This run uses the IHP SG13G2 PDK with a modified .lib file. The gates' delay, capacitance and power values were changed, so the results differ from those of the original IHP SG13G2. The other PDK files (.lef, .gds, wire RC) are unchanged.

<file path="src/rtl/coherent_bus_ctrl.sv">
// N-core snooping coherence controller and round-robin arbiter for one shared single-port RAM.
// Optional event counters (perf_dtrans, perf_c2c, perf_ifetch) are built when COHERENT_BUS_PERF_EN is defined.
module coherent_bus_ctrl #(
  parameter int CPUS = 2,
  parameter int AW   = 32,
  parameter int IDXW = $clog2(CPUS)  // derived from CPUS; leave at its default
) (
  input  logic                 CLK,
  input  logic                 RST,
  input  logic [CPUS-1:0]      iREN,
  input  logic [CPUS*AW-1:0]   iaddr,
  input  logic [CPUS-1:0]      dREN,
  input  logic [CPUS-1:0]      dWEN,
  input  logic [CPUS*AW-1:0]   daddr,
  input  logic [CPUS*AW-1:0]   dstore,
  input  logic [CPUS-1:0]      cctrans,
  input  logic [CPUS-1:0]      ccwrite,
  output logic [CPUS-1:0]      iwait,
  output logic [CPUS-1:0]      dwait,
  output logic [CPUS*AW-1:0]   iload,
  output logic [CPUS*AW-1:0]   dload,
  output logic [CPUS-1:0]      ccwait,
  output logic [CPUS-1:0]      ccinv,
  output logic [CPUS*AW-1:0]   ccsnoopaddr,
  output logic                 ramREN,
  output logic                 ramWEN,
  output logic [AW-1:0]        ramaddr,
  output logic [AW-1:0]        ramstore,
  input  logic [AW-1:0]        ramload,
  input  logic [1:0]           ramstate
`ifdef COHERENT_BUS_PERF_EN
  ,
  output logic [31:0]          perf_dtrans,
  output logic [31:0]          perf_c2c,
  output logic [31:0]          perf_ifetch
`endif
);

  typedef enum logic [2:0] {ARB, SNOOP, RESOLVE, C2C, MEM, IFETCH} state_t;
  localparam logic [1:0] RAM_ACCESS = 2'd2;

  state_t            state, state_n;
  logic [IDXW-1:0]   init, init_n, tgt, tgt_n, dptr, dptr_n, iptr, iptr_n;
  logic [AW-1:0]     saddr, saddr_n;
  logic              inv, inv_n;

  logic [IDXW-1:0]   dgrant, igrant, dirty_idx;
  logic [CPUS-1:0]   dirty_mask;

  // First set request at or after ptr, wrapping past CPUS-1 back to core 0.
  function automatic logic [IDXW-1:0] rr_pick(input logic [CPUS-1:0] req,
                                               input logic [IDXW-1:0] ptr);
    logic [IDXW-1:0] pick;
    logic            found;
    int              idx;
    pick  = '0;
    found = 1'b0;
    for (int i = 0; i < CPUS; i++) begin
      idx = (int'(ptr) + i) % CPUS;
      if (!found && req[idx]) begin
        pick  = IDXW'(idx);
        found = 1'b1;
      end
    end
    return pick;
  endfunction

  function automatic logic [IDXW-1:0] lowest_set(input logic [CPUS-1:0] req);
    logic [IDXW-1:0] pick;
    pick = '0;
    for (int i = CPUS - 1; i >= 0; i--) begin
      if (req[i]) pick = IDXW'(i);
    end
    return pick;
  endfunction

  function automatic logic [IDXW-1:0] wrap_inc(input logic [IDXW-1:0] i);
    return (int'(i) == CPUS - 1) ? '0 : i + 1'b1;
  endfunction

  assign dgrant     = rr_pick(cctrans, dptr);
  assign igrant     = rr_pick(iREN, iptr);
  assign dirty_mask = dWEN & ~(CPUS'(1) << init);
  assign dirty_idx  = lowest_set(dirty_mask);

  always_ff @(posedge CLK) begin
    // NOTE: registered state uses non-blocking assignments so every flop samples pre-edge values.
    if (RST) begin
      state <= ARB;
      init  <= '0;
      tgt   <= '0;
      dptr  <= '0;
      iptr  <= '0;
      saddr <= '0;
      inv   <= 1'b0;
    end else begin
      state <= state_n;
      init  <= init_n;
      tgt   <= tgt_n;
      dptr  <= dptr_n;
      iptr  <= iptr_n;
      saddr <= saddr_n;
      inv   <= inv_n;
    end
  end

  always_comb begin
    // NOTE: every signal written here gets a default first, so no path can infer a latch.
    state_n     = state;
    init_n      = init;
    tgt_n       = tgt;
    dptr_n      = dptr;
    iptr_n      = iptr;
    saddr_n     = saddr;
    inv_n       = inv;
    iwait       = '1;
    dwait       = '1;
    iload       = '0;
    dload       = '0;
    ccwait      = '0;
    ccinv       = '0;
    ccsnoopaddr = '0;
    ramREN      = 1'b0;
    ramWEN      = 1'b0;
    ramaddr     = '0;
    ramstore    = '0;

    if (state != ARB && state != IFETCH) begin
      ccwait       = '1;
      ccwait[init] = 1'b0;
    end

    unique case (state)
      ARB: begin
        // Data transactions always beat instruction fetches.
        if (|cctrans) begin
          init_n  = dgrant;
          saddr_n = daddr[dgrant*AW +: AW];
          inv_n   = ccwrite[dgrant];
          dptr_n  = wrap_inc(dgrant);
          state_n = SNOOP;
        end else if (|iREN) begin
          init_n  = igrant;
          iptr_n  = wrap_inc(igrant);
          state_n = IFETCH;
        end
      end

      SNOOP, RESOLVE: begin
        for (int k = 0; k < CPUS; k++) begin
          if (k != int'(init)) begin
            ccsnoopaddr[k*AW +: AW] = saddr;
            ccinv[k]                = inv;
          end
        end
        if (state == SNOOP) begin
          state_n = RESOLVE;
        end else if (|dirty_mask) begin
          tgt_n   = dirty_idx;
          state_n = C2C;
        end else begin
          state_n = MEM;
        end
      end

      C2C: begin
        // Dirty owner's data goes to the initiator and is written back to RAM at once.
        ramWEN                 = 1'b1;
        ramaddr                = daddr[tgt*AW +: AW];
        ramstore               = dstore[tgt*AW +: AW];
        dload[init*AW +: AW]   = dstore[tgt*AW +: AW];
        if (ramstate == RAM_ACCESS) begin
          dwait[tgt]  = 1'b0;
          dwait[init] = 1'b0;
        end
        if (!(cctrans[init] || dWEN[tgt])) state_n = ARB;
      end

      MEM: begin
        ramREN               = dREN[init];
        ramWEN               = dWEN[init];
        ramaddr              = daddr[init*AW +: AW];
        ramstore             = dstore[init*AW +: AW];
        dload[init*AW +: AW] = ramload;
        if (ramstate == RAM_ACCESS) dwait[init] = 1'b0;
        if (!cctrans[init]) state_n = ARB;
      end

      IFETCH: begin
        ramREN               = 1'b1;
        ramaddr              = iaddr[init*AW +: AW];
        iload[init*AW +: AW] = ramload;
        if (ramstate == RAM_ACCESS) iwait[init] = 1'b0;
        if (ramstate == RAM_ACCESS || !iREN[init]) state_n = ARB;
      end

      default: state_n = ARB;
    endcase
  end

`ifdef COHERENT_BUS_PERF_EN
  always_ff @(posedge CLK) begin
    if (RST) begin
      perf_dtrans <= '0;
      perf_c2c    <= '0;
      perf_ifetch <= '0;
    end else begin
      if (state == ARB && state_n == SNOOP && !(&perf_dtrans)) perf_dtrans <= perf_dtrans + 32'd1;
      if (state == RESOLVE && state_n == C2C && !(&perf_c2c))  perf_c2c    <= perf_c2c + 32'd1;
      if (!(&iwait) && !(&perf_ifetch))                        perf_ifetch <= perf_ifetch + 32'd1;
    end
  end
`endif

endmodule

</file>
<file path="config.mk">
export PLATFORM = ihp-sg13g2
export DESIGN_NAME = coherent_bus_ctrl
export DESIGN_NICKNAME = d
export VERILOG_FILES = /design/src/rtl/coherent_bus_ctrl.sv
export SDC_FILE = /design/constraint.sdc
export NUM_CORES = 1
export LEC_CHECK = 0
export ABC_AREA = 1
export BUFFER_PORTS_ARGS = -buffer_cell sg13g2_buf_4
export CORE_MARGIN = 22
export CORE_UTILIZATION = 30
export DETAILED_ROUTE_END_ITERATION = 8
export LIB_FILES = /design/modified/sg13g2_stdcell_typ_1p20V_25C.lib
export PLACE_DENSITY_LB_ADDON = 0.12
export SETUP_SLACK_MARGIN = 0.3
export SYNTH_ARGS = -nofsm -noshare
export SYNTH_HDL_FRONTEND = slang
export SYNTH_SLANG_ARGS = --single-unit
</file>
<file path="constraint.sdc">
create_clock -name CLK -period 2.6 [get_ports CLK]
set_input_delay 0.26 -clock CLK [delete_from_list [all_inputs] [get_ports CLK]]
set_output_delay 0.26 -clock CLK [all_outputs]
set_load 0.03 [all_outputs]
</file>
<file path="ihp-sg13g2_excerpts/config.mk">
# Excerpt of ihp-sg13g2/config.mk
# A value set with ?= is a default, which the design's own settings replace.
export DONT_USE_CELLS += \
sg13g2_lgcp_1 \
sg13g2_sighold \
sg13g2_slgcp_1 \
sg13g2_dfrbp_2
export CORE_MARGIN ?= 17.5
export PLACE_DENSITY ?= 0.65
export MIN_ROUTING_LAYER    ?= Metal2
export MAX_ROUTING_LAYER    ?= Metal5
</file>
<file path="ihp-sg13g2_excerpts/tech.lef">
# Excerpt of ihp-sg13g2/lef/sg13g2_tech.lef
LAYER Metal2
  TYPE ROUTING ;
  DIRECTION VERTICAL ;
  PITCH 0.48 ;
  WIDTH 0.20 ;
END Metal2
LAYER Metal3
  TYPE ROUTING ;
  DIRECTION HORIZONTAL ;
  PITCH 0.42 ;
  WIDTH 0.20 ;
END Metal3
LAYER Metal4
  TYPE ROUTING ;
  DIRECTION VERTICAL ;
  PITCH 0.48 ;
  WIDTH 0.20 ;
END Metal4
LAYER Metal5
  TYPE ROUTING ;
  DIRECTION HORIZONTAL ;
  PITCH 0.42 ;
  WIDTH 0.20 ;
END Metal5
# Excerpt of ihp-sg13g2/lef/sg13g2_stdcell.lef
SITE CoreSite
  CLASS CORE ;
  SIZE 0.48 BY 3.78 ;
END CoreSite
</file>
<file path="ihp-sg13g2_excerpts/setRC.tcl">
# Excerpt of ihp-sg13g2/setRC.tcl
# kohm/um and pF/um, for estimates until the routed wires are extracted.
set_layer_rc -layer Metal2 -resistance 2.53519E-03 -capacitance 1.69121E-04
set_layer_rc -layer Metal3 -resistance 1.54329E-03 -capacitance 1.82832E-04
set_layer_rc -layer Metal4 -resistance 6.31424E-04 -capacitance 1.66454E-04
set_layer_rc -layer Metal5 -resistance 6.84051E-04 -capacitance 8.57431E-05
set_wire_rc -signal -resistance 2.07259E-03 -capacitance 1.73072E-04
set_wire_rc -clock -resistance 2.48603E-03 -capacitance 1.44812E-04
</file>
<file path="ihp-sg13g2_excerpts/modified/cells.lib">
/* modified .lib: these are not the original PDK's values */
/* Excerpt of the modified library that the flow read. It holds, for a selection of cell families,
   the type with the most total area after synthesis (run 1). Some cells of the worst setup path
   after synthesis (run 1) are included. Some of that path's arcs have their delay table, with only
   the index points near the path's slews and loads. Where several tables fit an arc's edges, the
   slowest sets its delay; tables that set no delay on this path are left out. The other tables are
   samples, cut to their first index points. Other cells, attributes and tables are omitted. */
/* /design/modified/sg13g2_stdcell_typ_1p20V_25C.lib (modified) */
library (sg13g2_stdcell_typ_1p20V_25C) {
  delay_model : table_lookup;
  capacitive_load_unit (1,pf);
  leakage_power_unit : "1pW";
  time_unit : "1ns";
  voltage_unit : "1V";
  nom_voltage : 1.2;
  power_lut_template (POWER_7x7ds1) {
    variable_1 : input_transition_time;
    variable_2 : total_output_net_capacitance;
  }
  lu_table_template (TIMING_DELAY_7x7ds1) {
    variable_1 : input_net_transition;
    variable_2 : total_output_net_capacitance;
  }
  power_lut_template (passive_POWER_7x1ds1) {
    variable_1 : input_transition_time;
  }
  cell (sg13g2_a21oi_1) {
    area : 9.072;
    cell_leakage_power : 210.638;
    pin (Y) {
      direction : "output";
      function : "!((A1*A2)+B1)";
      timing () {
        related_pin : "A1";
        timing_sense : negative_unate;
        timing_type : combinational;
        cell_rise (TIMING_DELAY_7x7ds1) {
          index_1 ("0.0186, 0.0966, 0.174");
          index_2 ("0.001, 0.0234, 0.039");
          values ( \
            "0.0436265, 0.166194, 0.249924", \
            "0.0675625, 0.196381, 0.280506", \
            "0.080665, 0.22176, 0.306956" \
          );
        }
      }
    }
    pin (A1) {
      direction : "input";
      capacitance : 0.00256183;
    }
    pin (A2) {
      direction : "input";
      capacitance : 0.00259207;
    }
    pin (B1) {
      direction : "input";
      capacitance : 0.00244655;
    }
  }
  cell (sg13g2_and2_1) {
    area : 9.072;
    cell_leakage_power : 388.06;
    pin (X) {
      direction : "output";
      function : "(A*B)";
      timing () {
        related_pin : "A";
        timing_sense : positive_unate;
        timing_type : combinational;
        cell_rise (TIMING_DELAY_7x7ds1) {
          index_1 ("0.0186, 0.0966");
          index_2 ("0.001, 0.0234, 0.039");
          values ( \
            "0.0629826, 0.128328, 0.169846", \
            "0.0935628, 0.159833, 0.201278" \
          );
        }
      }
    }
    pin (A) {
      direction : "input";
      capacitance : 0.00261884;
    }
    pin (B) {
      direction : "input";
      capacitance : 0.0026122;
    }
  }
  cell (sg13g2_buf_4) {
    area : 14.5152;
    cell_leakage_power : 742.179;
    pin (X) {
      direction : "output";
      function : "A";
    }
    pin (A) {
      direction : "input";
      capacitance : 0.00322087;
    }
  }
  cell (sg13g2_buf_8) {
    area : 23.5872;
    pin (X) {
      direction : "output";
      function : "A";
      timing () {
        related_pin : "A";
        timing_sense : positive_unate;
        timing_type : combinational;
        cell_rise (TIMING_DELAY_7x7ds1) {
          index_1 ("0.0186, 0.0966");
          index_2 ("0.001, 0.1872");
          values ( \
            "0.0916275, 0.211086", \
            "0.153633, 0.27502" \
          );
        }
      }
    }
    pin (A) {
      direction : "input";
      capacitance : 0.00745223;
    }
  }
  cell (sg13g2_dfrbpq_1) {
    area : 48.9888;
    cell_leakage_power : 755.564;
    pin (Q) {
      direction : "output";
      function : "IQ";
      timing () {
        related_pin : "CLK";
        timing_sense : non_unate;
        timing_type : rising_edge;
        cell_rise (TIMING_DELAY_7x7ds1) {
          index_1 ("0.0186, 0.0966");
          index_2 ("0.001, 0.0234");
          values ( \
            "0.198516, 0.281376", \
            "0.246231, 0.329822" \
          );
        }
      }
    }
    pin (CLK) {
      direction : "input";
      capacitance : 0.00310204;
      internal_power () {
        rise_power (passive_POWER_7x1ds1) {
          index_1 ("0.0186, 0.0966, 0.174");
          values ( \
            "0.0114887, 0.0110869, 0.0111144" \
          );
        }
      }
    }
    pin (D) {
      direction : "input";
      capacitance : 0.00158997;
    }
    pin (RESET_B) {
      direction : "input";
      capacitance : 0.00569706;
    }
    ff (IQ,IQN) {
      clear : "RESET_B'";
      clocked_on : "CLK";
      next_state : "D";
    }
  }
  cell (sg13g2_inv_1) {
    area : 5.4432;
    cell_leakage_power : 105.845;
    pin (Y) {
      direction : "output";
      function : "!(A)";
      timing () {
        related_pin : "A";
        timing_sense : negative_unate;
        timing_type : combinational;
        cell_fall (TIMING_DELAY_7x7ds1) {
          index_1 ("0.0186, 0.0966");
          index_2 ("0.001, 0.0234");
          values ( \
            "0.0236617, 0.0858564", \
            "0.0472242, 0.140241" \
          );
        }
      }
    }
    pin (A) {
      direction : "input";
      capacitance : 0.0026954;
    }
  }
  cell (sg13g2_mux2_1) {
    area : 18.144;
    cell_leakage_power : 371.972;
    pin (X) {
      direction : "output";
      function : "(!S*A0)+(S*A1)";
      timing () {
        related_pin : "A0";
        timing_sense : positive_unate;
        timing_type : combinational;
        cell_rise (TIMING_DELAY_7x7ds1) {
          index_1 ("0.0186, 0.0966, 0.174");
          index_2 ("0.001, 0.0234, 0.039");
          values ( \
            "0.101091, 0.191455, 0.248255", \
            "0.146533, 0.237323, 0.294246", \
            "0.177456, 0.269389, 0.326495" \
          );
        }
      }
    }
    pin (A0) {
      direction : "input";
      capacitance : 0.00278055;
    }
    pin (A1) {
      direction : "input";
      capacitance : 0.00288461;
    }
    pin (S) {
      direction : "input";
      capacitance : 0.00505031;
    }
  }
  cell (sg13g2_nand2_1) {
    area : 7.2576;
    cell_leakage_power : 162.491;
    pin (Y) {
      direction : "output";
      function : "!(A*B)";
    }
    pin (A) {
      direction : "input";
      capacitance : 0.00285707;
    }
    pin (B) {
      direction : "input";
      capacitance : 0.00294834;
    }
  }
  cell (sg13g2_nand4_1) {
    area : 10.8864;
    pin (Y) {
      direction : "output";
      function : "!(A*B*C*D)";
      timing () {
        related_pin : "D";
        timing_sense : negative_unate;
        timing_type : combinational;
        cell_fall (TIMING_DELAY_7x7ds1) {
          index_1 ("0.0186, 0.0966, 0.174");
          index_2 ("0.0234, 0.039, 0.0648");
          values ( \
            "0.409597, 0.601999, 0.919273", \
            "0.455276, 0.648245, 0.966801", \
            "0.492095, 0.685908, 1.00442" \
          );
        }
      }
    }
    pin (A) {
      direction : "input";
      capacitance : 0.00284232;
    }
    pin (B) {
      direction : "input";
      capacitance : 0.00298024;
    }
    pin (C) {
      direction : "input";
      capacitance : 0.00299878;
    }
    pin (D) {
      direction : "input";
      capacitance : 0.00296935;
    }
  }
  cell (sg13g2_nor2_1) {
    area : 7.2576;
    cell_leakage_power : 125.214;
    pin (Y) {
      direction : "output";
      function : "!(A+B)";
      internal_power () {
        related_pin : "B";
        rise_power (POWER_7x7ds1) {
          index_1 ("0.0186, 0.0966, 0.174");
          index_2 ("0.001, 0.0234");
          values ( \
            "0.0031776, 0.00377194", \
            "0.00305894, 0.00341162", \
            "0.00327814, 0.00338016" \
          );
        }
      }
    }
    pin (A) {
      direction : "input";
      capacitance : 0.00304068;
    }
    pin (B) {
      direction : "input";
      capacitance : 0.00291906;
    }
  }
  cell (sg13g2_nor2b_1) {
    area : 9.072;
    pin (Y) {
      direction : "output";
      function : "!(A+!B_N)";
      timing () {
        related_pin : "B_N";
        timing_sense : positive_unate;
        timing_type : combinational;
        cell_fall (TIMING_DELAY_7x7ds1) {
          index_1 ("0.0186, 0.0966");
          index_2 ("0.001, 0.0234");
          values ( \
            "0.0689466, 0.132115", \
            "0.108019, 0.172569" \
          );
        }
      }
    }
    pin (A) {
      direction : "input";
      capacitance : 0.00292348;
    }
    pin (B_N) {
      direction : "input";
      capacitance : 0.00226593;
    }
  }
  cell (sg13g2_o21ai_1) {
    area : 9.072;
    cell_leakage_power : 262.145;
    pin (Y) {
      direction : "output";
      function : "!((A1+A2)*B1)";
      timing () {
        related_pin : "B1";
        timing_sense : negative_unate;
        timing_type : combinational;
        when : "(!A1 * A2)";
        cell_rise (TIMING_DELAY_7x7ds1) {
          index_1 ("0.0186, 0.0966, 0.174");
          index_2 ("0.001, 0.0234");
          values ( \
            "0.0249007, 0.0986698", \
            "0.0474924, 0.139893", \
            "0.0593867, 0.174278" \
          );
        }
      }
      internal_power () {
        related_pin : "B1";
        rise_power (POWER_7x7ds1) {
          index_1 ("0.0186, 0.0966, 0.174");
          index_2 ("0.001, 0.0234, 0.039");
          values ( \
            "0.00184697, 0.00240706, 0.00239875", \
            "0.00167971, 0.00214965, 0.00219215", \
            "0.00184142, 0.00199189, 0.0021406" \
          );
        }
      }
    }
    pin (A1) {
      direction : "input";
      capacitance : 0.0034727;
    }
    pin (A2) {
      direction : "input";
      capacitance : 0.00344082;
    }
    pin (B1) {
      direction : "input";
      capacitance : 0.00330592;
    }
  }
  cell (sg13g2_tiehi) {
    area : 7.2576;
    cell_leakage_power : 118.455;
    pin (L_HI) {
      direction : "output";
      function : "1";
    }
  }
}
</file>
(results with the modified .lib)
Use of the excerpt's cells after synthesis (run 1)
- cells by type (cell ; count ; total area (µm²)):
    nor2_1 ; 292 ; 2119.2
    dfrbpq_1 ; 40 ; 1959.6
    o21ai_1 ; 173 ; 1569.5
    inv_1 ; 167 ; 909.0
    and2_1 ; 97 ; 880.0
    nand2_1 ; 117 ; 849.1
    a21oi_1 ; 79 ; 716.7
    buf_4 ; 27 ; 391.9
    buf_8 ; 16 ; 377.4
    nand4_1 ; 20 ; 217.7
    nor2b_1 ; 3 ; 27.2
    mux2_1 ; 1 ; 18.1
    tiehi ; 1 ; 7.3
    types not in the excerpt (14) ; 140 ; 1519.5
    total ; 1173 ; 11562.2

Cell delays on the worst setup path before layout (run 1)
Ideal clock, no wire load.
- path type: register to output
- launch clock arrival: 0.0000 ns
- arc by arc (cell ; pins ; edges ; input slew (ns) ; fanout ; load capacitance (pF) ; cell delay (ns) ; output arrival (ns)):
    dfrbpq_1 ; CLK to Q ; rise to rise ; 0.0000 ; 1 ; 0.0076 ; 0.2114 ; 0.2114
    buf_8 ; A to X ; rise to rise ; 0.0538 ; 7 ; 0.0300 ; 0.1384 ; 0.3498
    inv_1 ; A to Y ; rise to fall ; 0.0491 ; 2 ; 0.0076 ; 0.0549 ; 0.4047
    nor2b_1 ; B_N to Y ; fall to fall ; 0.0419 ; 1 ; 0.0031 ; 0.0865 ; 0.4912
    buf_4 ; A to X ; fall to fall ; 0.0288 ; 6 ; 0.0223 ; 0.1347 ; 0.6259
    buf_8 ; A to X ; fall to fall ; 0.0528 ; 10 ; 0.0310 ; 0.1476 ; 0.7735
    buf_4 ; A to X ; fall to fall ; 0.0463 ; 10 ; 0.0321 ; 0.1598 ; 0.9333
    o21ai_1 ; B1 to Y ; fall to rise ; 0.0652 ; 1 ; 0.0031 ; 0.0463 ; 0.9796
    nand4_1 ; D to Y ; rise to fall ; 0.0701 ; 1 ; 0.0300 ; 0.5213 ; 1.5009
- arrival time: 1.5009 ns
- data required time: 2.3400 ns
- slack: 0.8391 ns

(results with the modified .lib)
==> flow_metrics.env, run 1 <==
export IMPL_fmax_mhz=458
export IMPL_cts_buffer_depth=2
export IMPL_row_count=51
export IMPL_final_period_utilization=0.840
export IMPL_n_antenna_cell=0
export IMPL_crit_type="reg -> out"
export IMPL_area_growth_syn_to_layout_pct=73.1
export IMPL_clock_power_share=0.073
export IMPL_cts_htree_levels=3
export IMPL_ys_seq_area_frac=0.169
export IMPL_worst_pin_slew_ps=457
export IMPL_path_clk_slew_ps=50
export IMPL_yosys_cell_count_top_type="nor2_1"
export IMPL_maxCapViolations=0
export IMPL_setup_viol=0
export IMPL_grt_use_total=0.119
export IMPL_crit_path_end_kind="primary output"
export IMPL_synthXorXnorAreaFrac=0
export IMPL_avgSynthCellArea_sq_um=9.86
export IMPL_wl_microns=53900
export IMPL_gp_congestion=0.666
export IMPL_fp_dieH_microns=240
export IMPL_grt_pass1_wl_microns=76800
export IMPL_core_area_sq_um=37800
export IMPL_yosys_area_share_simple=0.372
export IMPL_drv_fanout=0
export IMPL_ys_top_cells_by_area="nor2_1 (18%), dfrbpq_1 (17%), o21ai_1 (14%)"
export IMPL_tns_ps=0
export IMPL_vias_per_cell=5.28
export IMPL_clk_latency_ps=300
export IMPL_dpl_cell_area_sq_um=19100
export IMPL_irDropWorstVdd_v=0.0133
export IMPL_power_frac_seq=0.232
export IMPL_cts_made_buffers=9
export IMPL_run_status="complete, no violations"
export IMPL_p_int_mw=2.97
export IMPL_antenna_found_initial=0
export IMPL_rsz0062_at_grt="true"
export IMPL_powerDensity_nw_per_um2=270
export IMPL_pwr_share_comb=0.694
export IMPL_grt_ovfl_total=0
export IMPL_ant_nets=0
export IMPL_synth_top_area_share=0.183
export IMPL_switching_share=0.451
export IMPL_num_vias=9536
export IMPL_portBuffers=503
export IMPL_hold_class="in -> reg"
export IMPL_initial_core_util=0.306
export IMPL_slew_violations=0
export IMPL_die_area_sq_um=57800
export IMPL_synthTopCellsByCount="nor2_1 (292), o21ai_1 (173), inv_1 (167)"
export IMPL_fin_area_sq_um=20000
export IMPL_synth_compound_area_frac=0.263
export IMPL_ios=504
export IMPL_ys_ff_latch=40
export IMPL_tritoncts="done"
export IMPL_cp_start_kind="flop"
export IMPL_layout_nets=2046
export IMPL_netlist_top_cell_by_area="nor2_1"
export IMPL_synth_ff_type="dfrbpq_1"
export IMPL_synth_cells=1173
export IMPL_p_leak_nw=2610
export IMPL_drt_metal2_wl_microns=23800
export IMPL_yosys_warnings=1
export IMPL_crit_required_ps=2340
export IMPL_cts_sinks=40
export IMPL_route_metal4_wl_microns=1120
export IMPL_hold_viol=0
export IMPL_cp_max_fo=6
export IMPL_ys_types=27
export IMPL_grt_max_degree=9
export IMPL_synth_comb_area_leader="simple AND/OR/NAND/NOR gates"
export IMPL_clock_skew_ps=4.02
export IMPL_drc=0
export IMPL_final_cells=1806
export IMPL_crit_arrival_ps=1920
export IMPL_layout_drive_gt1_share=0.343
export IMPL_die_x_microns=240
export IMPL_period_minus_slack_ps=2180
export IMPL_drtPass1Iterations=4
export IMPL_cts_root_buf="buf_8"
export IMPL_grt_pass1_vias=9973
export IMPL_dp_hpwl_microns=47600
export IMPL_placed_cells=1777
export IMPL_taps=0
export IMPL_power_switching_mw=2.44
export IMPL_slew_headroom=0.818
export IMPL_syn_area_sq_um=11600
export IMPL_synthMuxAreaShare=0.00157
export IMPL_wl_per_cell_microns=29.8
export IMPL_first_iter_violations=423
export IMPL_wl_metal3_microns=28900
## flip-flops by register name, summed over array words and instances (netlist names)
name and flops:
dptr 1, init 1, inv 1, iptr 1, saddr 32, state 3
tgt 1
## power groups by stage
stage | Sequential [mW] | Combinational (mW) | Clock [mW]
final | 1.26 | 3.76 | 0.397
after global routing | 1.27 | 4.08 | 0.435
after CTS | 1.26 | 3.59 | 0.411
after detailed placement | 1.27 | 3.53 | 0
after global placement | 1.26 | 3.50 | 0
after floorplan | 1.24 | 2.26 | 0
## metrics by stage
step / utilization / total power, mW / hold slack [ps] / setup slack (ps)
2_1_floorplan: - / 3.50 / 320 / 839
3_3_place_gp: 0.505 / 4.76 / 335 / 384
3_5_place_dp: 0.505 / 4.80 / 345 / 323
4_1_cts: 0.516 / 5.25 / 172 / 300
5_1_grt: 0.530 / 5.79 / 173 / 240
6_report: 0.530 / 5.41 / 194 / 415
## cells by family after synthesis
group           Yosys count
simple gates            548
other cells               1
flops                    40
mux                       1
compound gates          310
buf+inv                 273
## cell type report
class,instances,area [sq um]
multi-input combinational,859,7380
clock buffer,9,212
fill,2378,17700
tie,40,290
inverter,174,976
timing repair buffer,684,9200
sequential,40,1970
## worst max-delay path: stages, from the launching register on
cell	delay, ps
dfrbpq_2	290
inv_2	60
nor3_2	130
inv_2	70
nor2_2	220
buf_8	270
buf_1	160
nand2_1	100
nand4_1	100
buf_4	220
## what timing repair did
item | 4_1_cts | 5_1_grt
hold buffers | 0 | 0
pin swaps | 2 | 9
endpoints found under the setup margin | 205 | 210
setup buffers | 3 | 17
hold endpoints to repair | 0 | 0
resized for setup | 59 | 75
## layer usage
| layer | part of all wire | up-vias | global-route usage |
|---|---|---|---|
| Metal3 | 0.54 | 150 | 0.229 |
| Metal5 | 0.00091 | - | 0 |
| Metal2 | 0.44 | 4382 | 0.247 |
| Metal4 | 0.021 | 2 | 0.00234 |
| Metal1 | - | 5002 | - |
## final timing paths
kind	startpoint	endpoint	slack [ps]	cells past startpoint
min reg2reg	iptr$_SDFFE_PP0P_	iptr$_SDFFE_PP0P_	360	2
max	state[0]$_SDFFE_PP0P_	ramaddr[18]	420	9
max reg2reg	state[0]$_SDFFE_PP0P_	saddr[29]$_SDFFE_PP0P_	720	8
min	RST	saddr[13]$_SDFFE_PP0P_	190	2
## cells in the final DEF (no fill, tap or decap), types with 3 or more instances in the layout
| cell type | instances |
|---|---|
| a21oi_1 | 79 |
| nand2_1 | 117 |
| a221oi_1 | 33 |
| nor2_1 | 288 |
| o21ai_1 | 173 |
| dfrbpq_2 | 5 |
| buf_4 | 504 |
| tiehi | 40 |
| dfrbpq_1 | 35 |
| nor2b_1 | 3 |
| inv_1 | 166 |
| and2_1 | 97 |
| inv_2 | 4 |
| buf_8 | 36 |
| nor2_2 | 8 |
| nor3_2 | 3 |
| nor3_1 | 6 |
| inv_4 | 4 |
| a22oi_1 | 25 |
| nand2_2 | 3 |
| nand4_1 | 20 |
| buf_1 | 100 |
| buf_2 | 52 |
Power figures use the tool's default switching activity.
==> inputs of run 2 (changes only) <==
clock period = 2.3 ns   (was 2.6 ns; I/O delays follow)
(results with the modified .lib)
==> run 2 against run 1 <==
Against the previous run: first-iteration DRC count is 43% higher; via count is 5.2% higher; sequential power is 13% higher; die area stayed put; total power is 38% higher; final cell count is 1.6% higher; combinational power is 49% higher; critical path type unchanged; largest cell class unchanged; largest power group unchanged.
==> flow_metrics.env, run 2 (same netlist as run 1, synthesis figures left out) <==
export IMPL_cts_sinks=40
export IMPL_die_area_sq_um=57800
export IMPL_crit_family="buffers and inverters"
export IMPL_power_switching_mw=3.16
export IMPL_cts_htree_levels=3
export IMPL_maxCapViolations=0
export IMPL_final_period_utilization=0.924
export IMPL_clock_skew_ps=5.16
export IMPL_grt_ovfl_total=0
export IMPL_powerDensity_nw_per_um2=308
export IMPL_cpMaxStageDelayCell="dfrbpq_2"
export IMPL_tritoncts="done"
export IMPL_ios=504
export IMPL_cp_buffers_inverters=6
export IMPL_layout_nets=2075
export IMPL_clock_power_share=0.061
export IMPL_worstHoldEndpoint="saddr[26]$_SDFFE_PP0P_"
export IMPL_n_antenna_cell=0
export IMPL_layout_commonest_cell="buf_4"
export IMPL_pwr_share_comb=0.748
export IMPL_fillers=1934
export IMPL_portBuffers=503
export IMPL_drtPass1Iterations=5
export IMPL_cpPeakStageDelay_ps=290
export IMPL_wl_per_cell_microns=32.3
export IMPL_dp_hpwl_microns=48300
export IMPL_setup_viol=0
export IMPL_layout_common_cells="buf_4 (314), buf_8 (268), nor2_1 (179)"
export IMPL_path_clk_slew_ps=50
export IMPL_drv_fanout=0
export IMPL_first_iter_violations=607
export IMPL_r2r_start="state[2]$_SDFFE_PP0P_"
export IMPL_crit_type="reg -> out"
export IMPL_core_area_sq_um=37800
export IMPL_cts_buffer_depth=2
export IMPL_worstHoldStart="daddr[26]"
export IMPL_fp_dieH_microns=240
export IMPL_ant_nets=0
export IMPL_whs_path_depth=3
export IMPL_dpl_cell_area_sq_um=19100
export IMPL_regMostFlops="saddr"
export IMPL_crit_required_ps=2070
export IMPL_period_minus_slack_ps=2120
export IMPL_cp_start_kind="flop"
export IMPL_r2r_slack_ps=460
export IMPL_vias_per_cell=5.47
export IMPL_grt_pass1_wl_microns=80400
export IMPL_cts_root_buf="buf_8"
export IMPL_num_vias=10000
export IMPL_clk_latency_ps=300
export IMPL_r2r_end="saddr[9]$_SDFFE_PP0P_"
export IMPL_fmax_mhz=471
export IMPL_layout_drive_gt1_share=0.448
export IMPL_area_growth_syn_to_layout_pct=110
export IMPL_switching_share=0.423
export IMPL_largest_reg_flops=32
export IMPL_holdWs_ps=179
export IMPL_tns_ps=0
export IMPL_wl_microns=59300
export IMPL_grt_max_degree=9
export IMPL_hold_viol=0
export IMPL_antenna_found_initial=0
export IMPL_crit_path_end_kind="primary output"
export IMPL_reg_top3="saddr (32), state (3)"
export IMPL_path_cells="inv_4 > nor3_2 > inv_2 > nor2_2 > inv_4 > buf_8 > buf_1 > nor2_1 > buf_4"
export IMPL_slew_headroom=0.871
export IMPL_gp_congestion=0.666
export IMPL_wl_metal3_microns=30100
export IMPL_crit_arrival_ps=1890
export IMPL_slew_violations=0
export IMPL_cp_max_fo=6
export IMPL_grt_pass1_vias=10100
export IMPL_reg2regPathDepth=9
export IMPL_cpMostUsedCell="inv_4"
export IMPL_taps=0
export IMPL_hold_buffers=0
export IMPL_power_frac_seq=0.191
export IMPL_irDropWorstVdd_v=0.00523
export IMPL_placed_cells=1780
export IMPL_fin_area_sq_um=24200
export IMPL_grt_use_total=0.126
export IMPL_p_leak_nw=2430
export IMPL_die_x_microns=240
export IMPL_hold_class="in -> reg"
export IMPL_p_int_mw=4.31
export IMPL_row_count=51
export IMPL_drt_metal2_wl_microns=27200
export IMPL_rsz0062_at_grt="true"
export IMPL_cts_made_buffers=9
export IMPL_initial_core_util=0.306
export IMPL_final_cells=1835
export IMPL_post_route_util=0.642
export IMPL_run_status="complete, no violations"
export IMPL_worst_pin_slew_ps=323
export IMPL_route_metal4_wl_microns=1910
export IMPL_drc=0
==> run 2: routing by layer <==
layer	share of wire	up-vias	global-route usage
Metal5	0.00096	-	0
Metal4	0.032	6	0.000227
Metal3	0.51	309	0.233
Metal2	0.46	4651	0.271
Metal1	-	5069	-
==> run 2: worst register-to-register path, delay by kind of cell, from the launching register on <==
family | cells | stage delay (ps)
AO/OA/AOI/OAI | 1 | 160
buffers and inverters | 6 | 930
flip-flops | 1 | 260
AND/OR/NAND/NOR | 2 | 320
==> run 2: area by class of cell <==
type	instances	area (sq um)	area share
inverter	174	1030	0.0424
tie	40	290	0.0120
timing repair buffer	713	12900	0.530
clock buffer	9	212	0.00876
multi-input combinational	859	7880	0.325
sequential	40	1970	0.0812
==> run 2: worst max path at each step <==
stage	start	to	slack [ps]	cells past startpoint
6_report	state[0]$_SDFFE_PP0P_	iload[10]	180	9
5_1_grt	state[0]$_SDFFE_PP0P_	iload[10]	1	9
4_1_cts	state[1]$_SDFFE_PP0P_	dload[22]	210	7
3_5_place_dp	tgt$_SDFFE_PP0P_	dload[32]	170	8
3_3_place_gp	state[1]$_SDFFE_PP0P_	state[2]$_SDFFE_PP0P_	230	9
2_1_floorplan	state[2]$_SDFFE_PP0P_	ramaddr[11]	570	8
==> run 2: through the flow <==
stage                     power (mW)  worst slack, ps
after floorplan                 3.95              569
after global placement          5.43              229
after detailed placement        5.46              172
after CTS                       6.93              208
after global routing            7.87            0.955
final                           7.47              175
==> run 2: power groups by stage <==
stage	clock network [mW]	registers, mW	logic, mW
5_1_grt	0.494	1.45	5.93
6_report	0.454	1.43	5.59
2_1_floorplan	0	1.40	2.55
3_5_place_dp	0	1.43	4.02
4_1_cts	0.464	1.42	5.04
3_3_place_gp	0	1.43	4.00
==> run 2: repair_timing <==
action / CTS / global route
pin swaps: 26 / 48
gates resized for setup: 475 / 177
setup buffers: 27 / 19
setup endpoints to repair: 258 / 275
cloned: 0 / 0
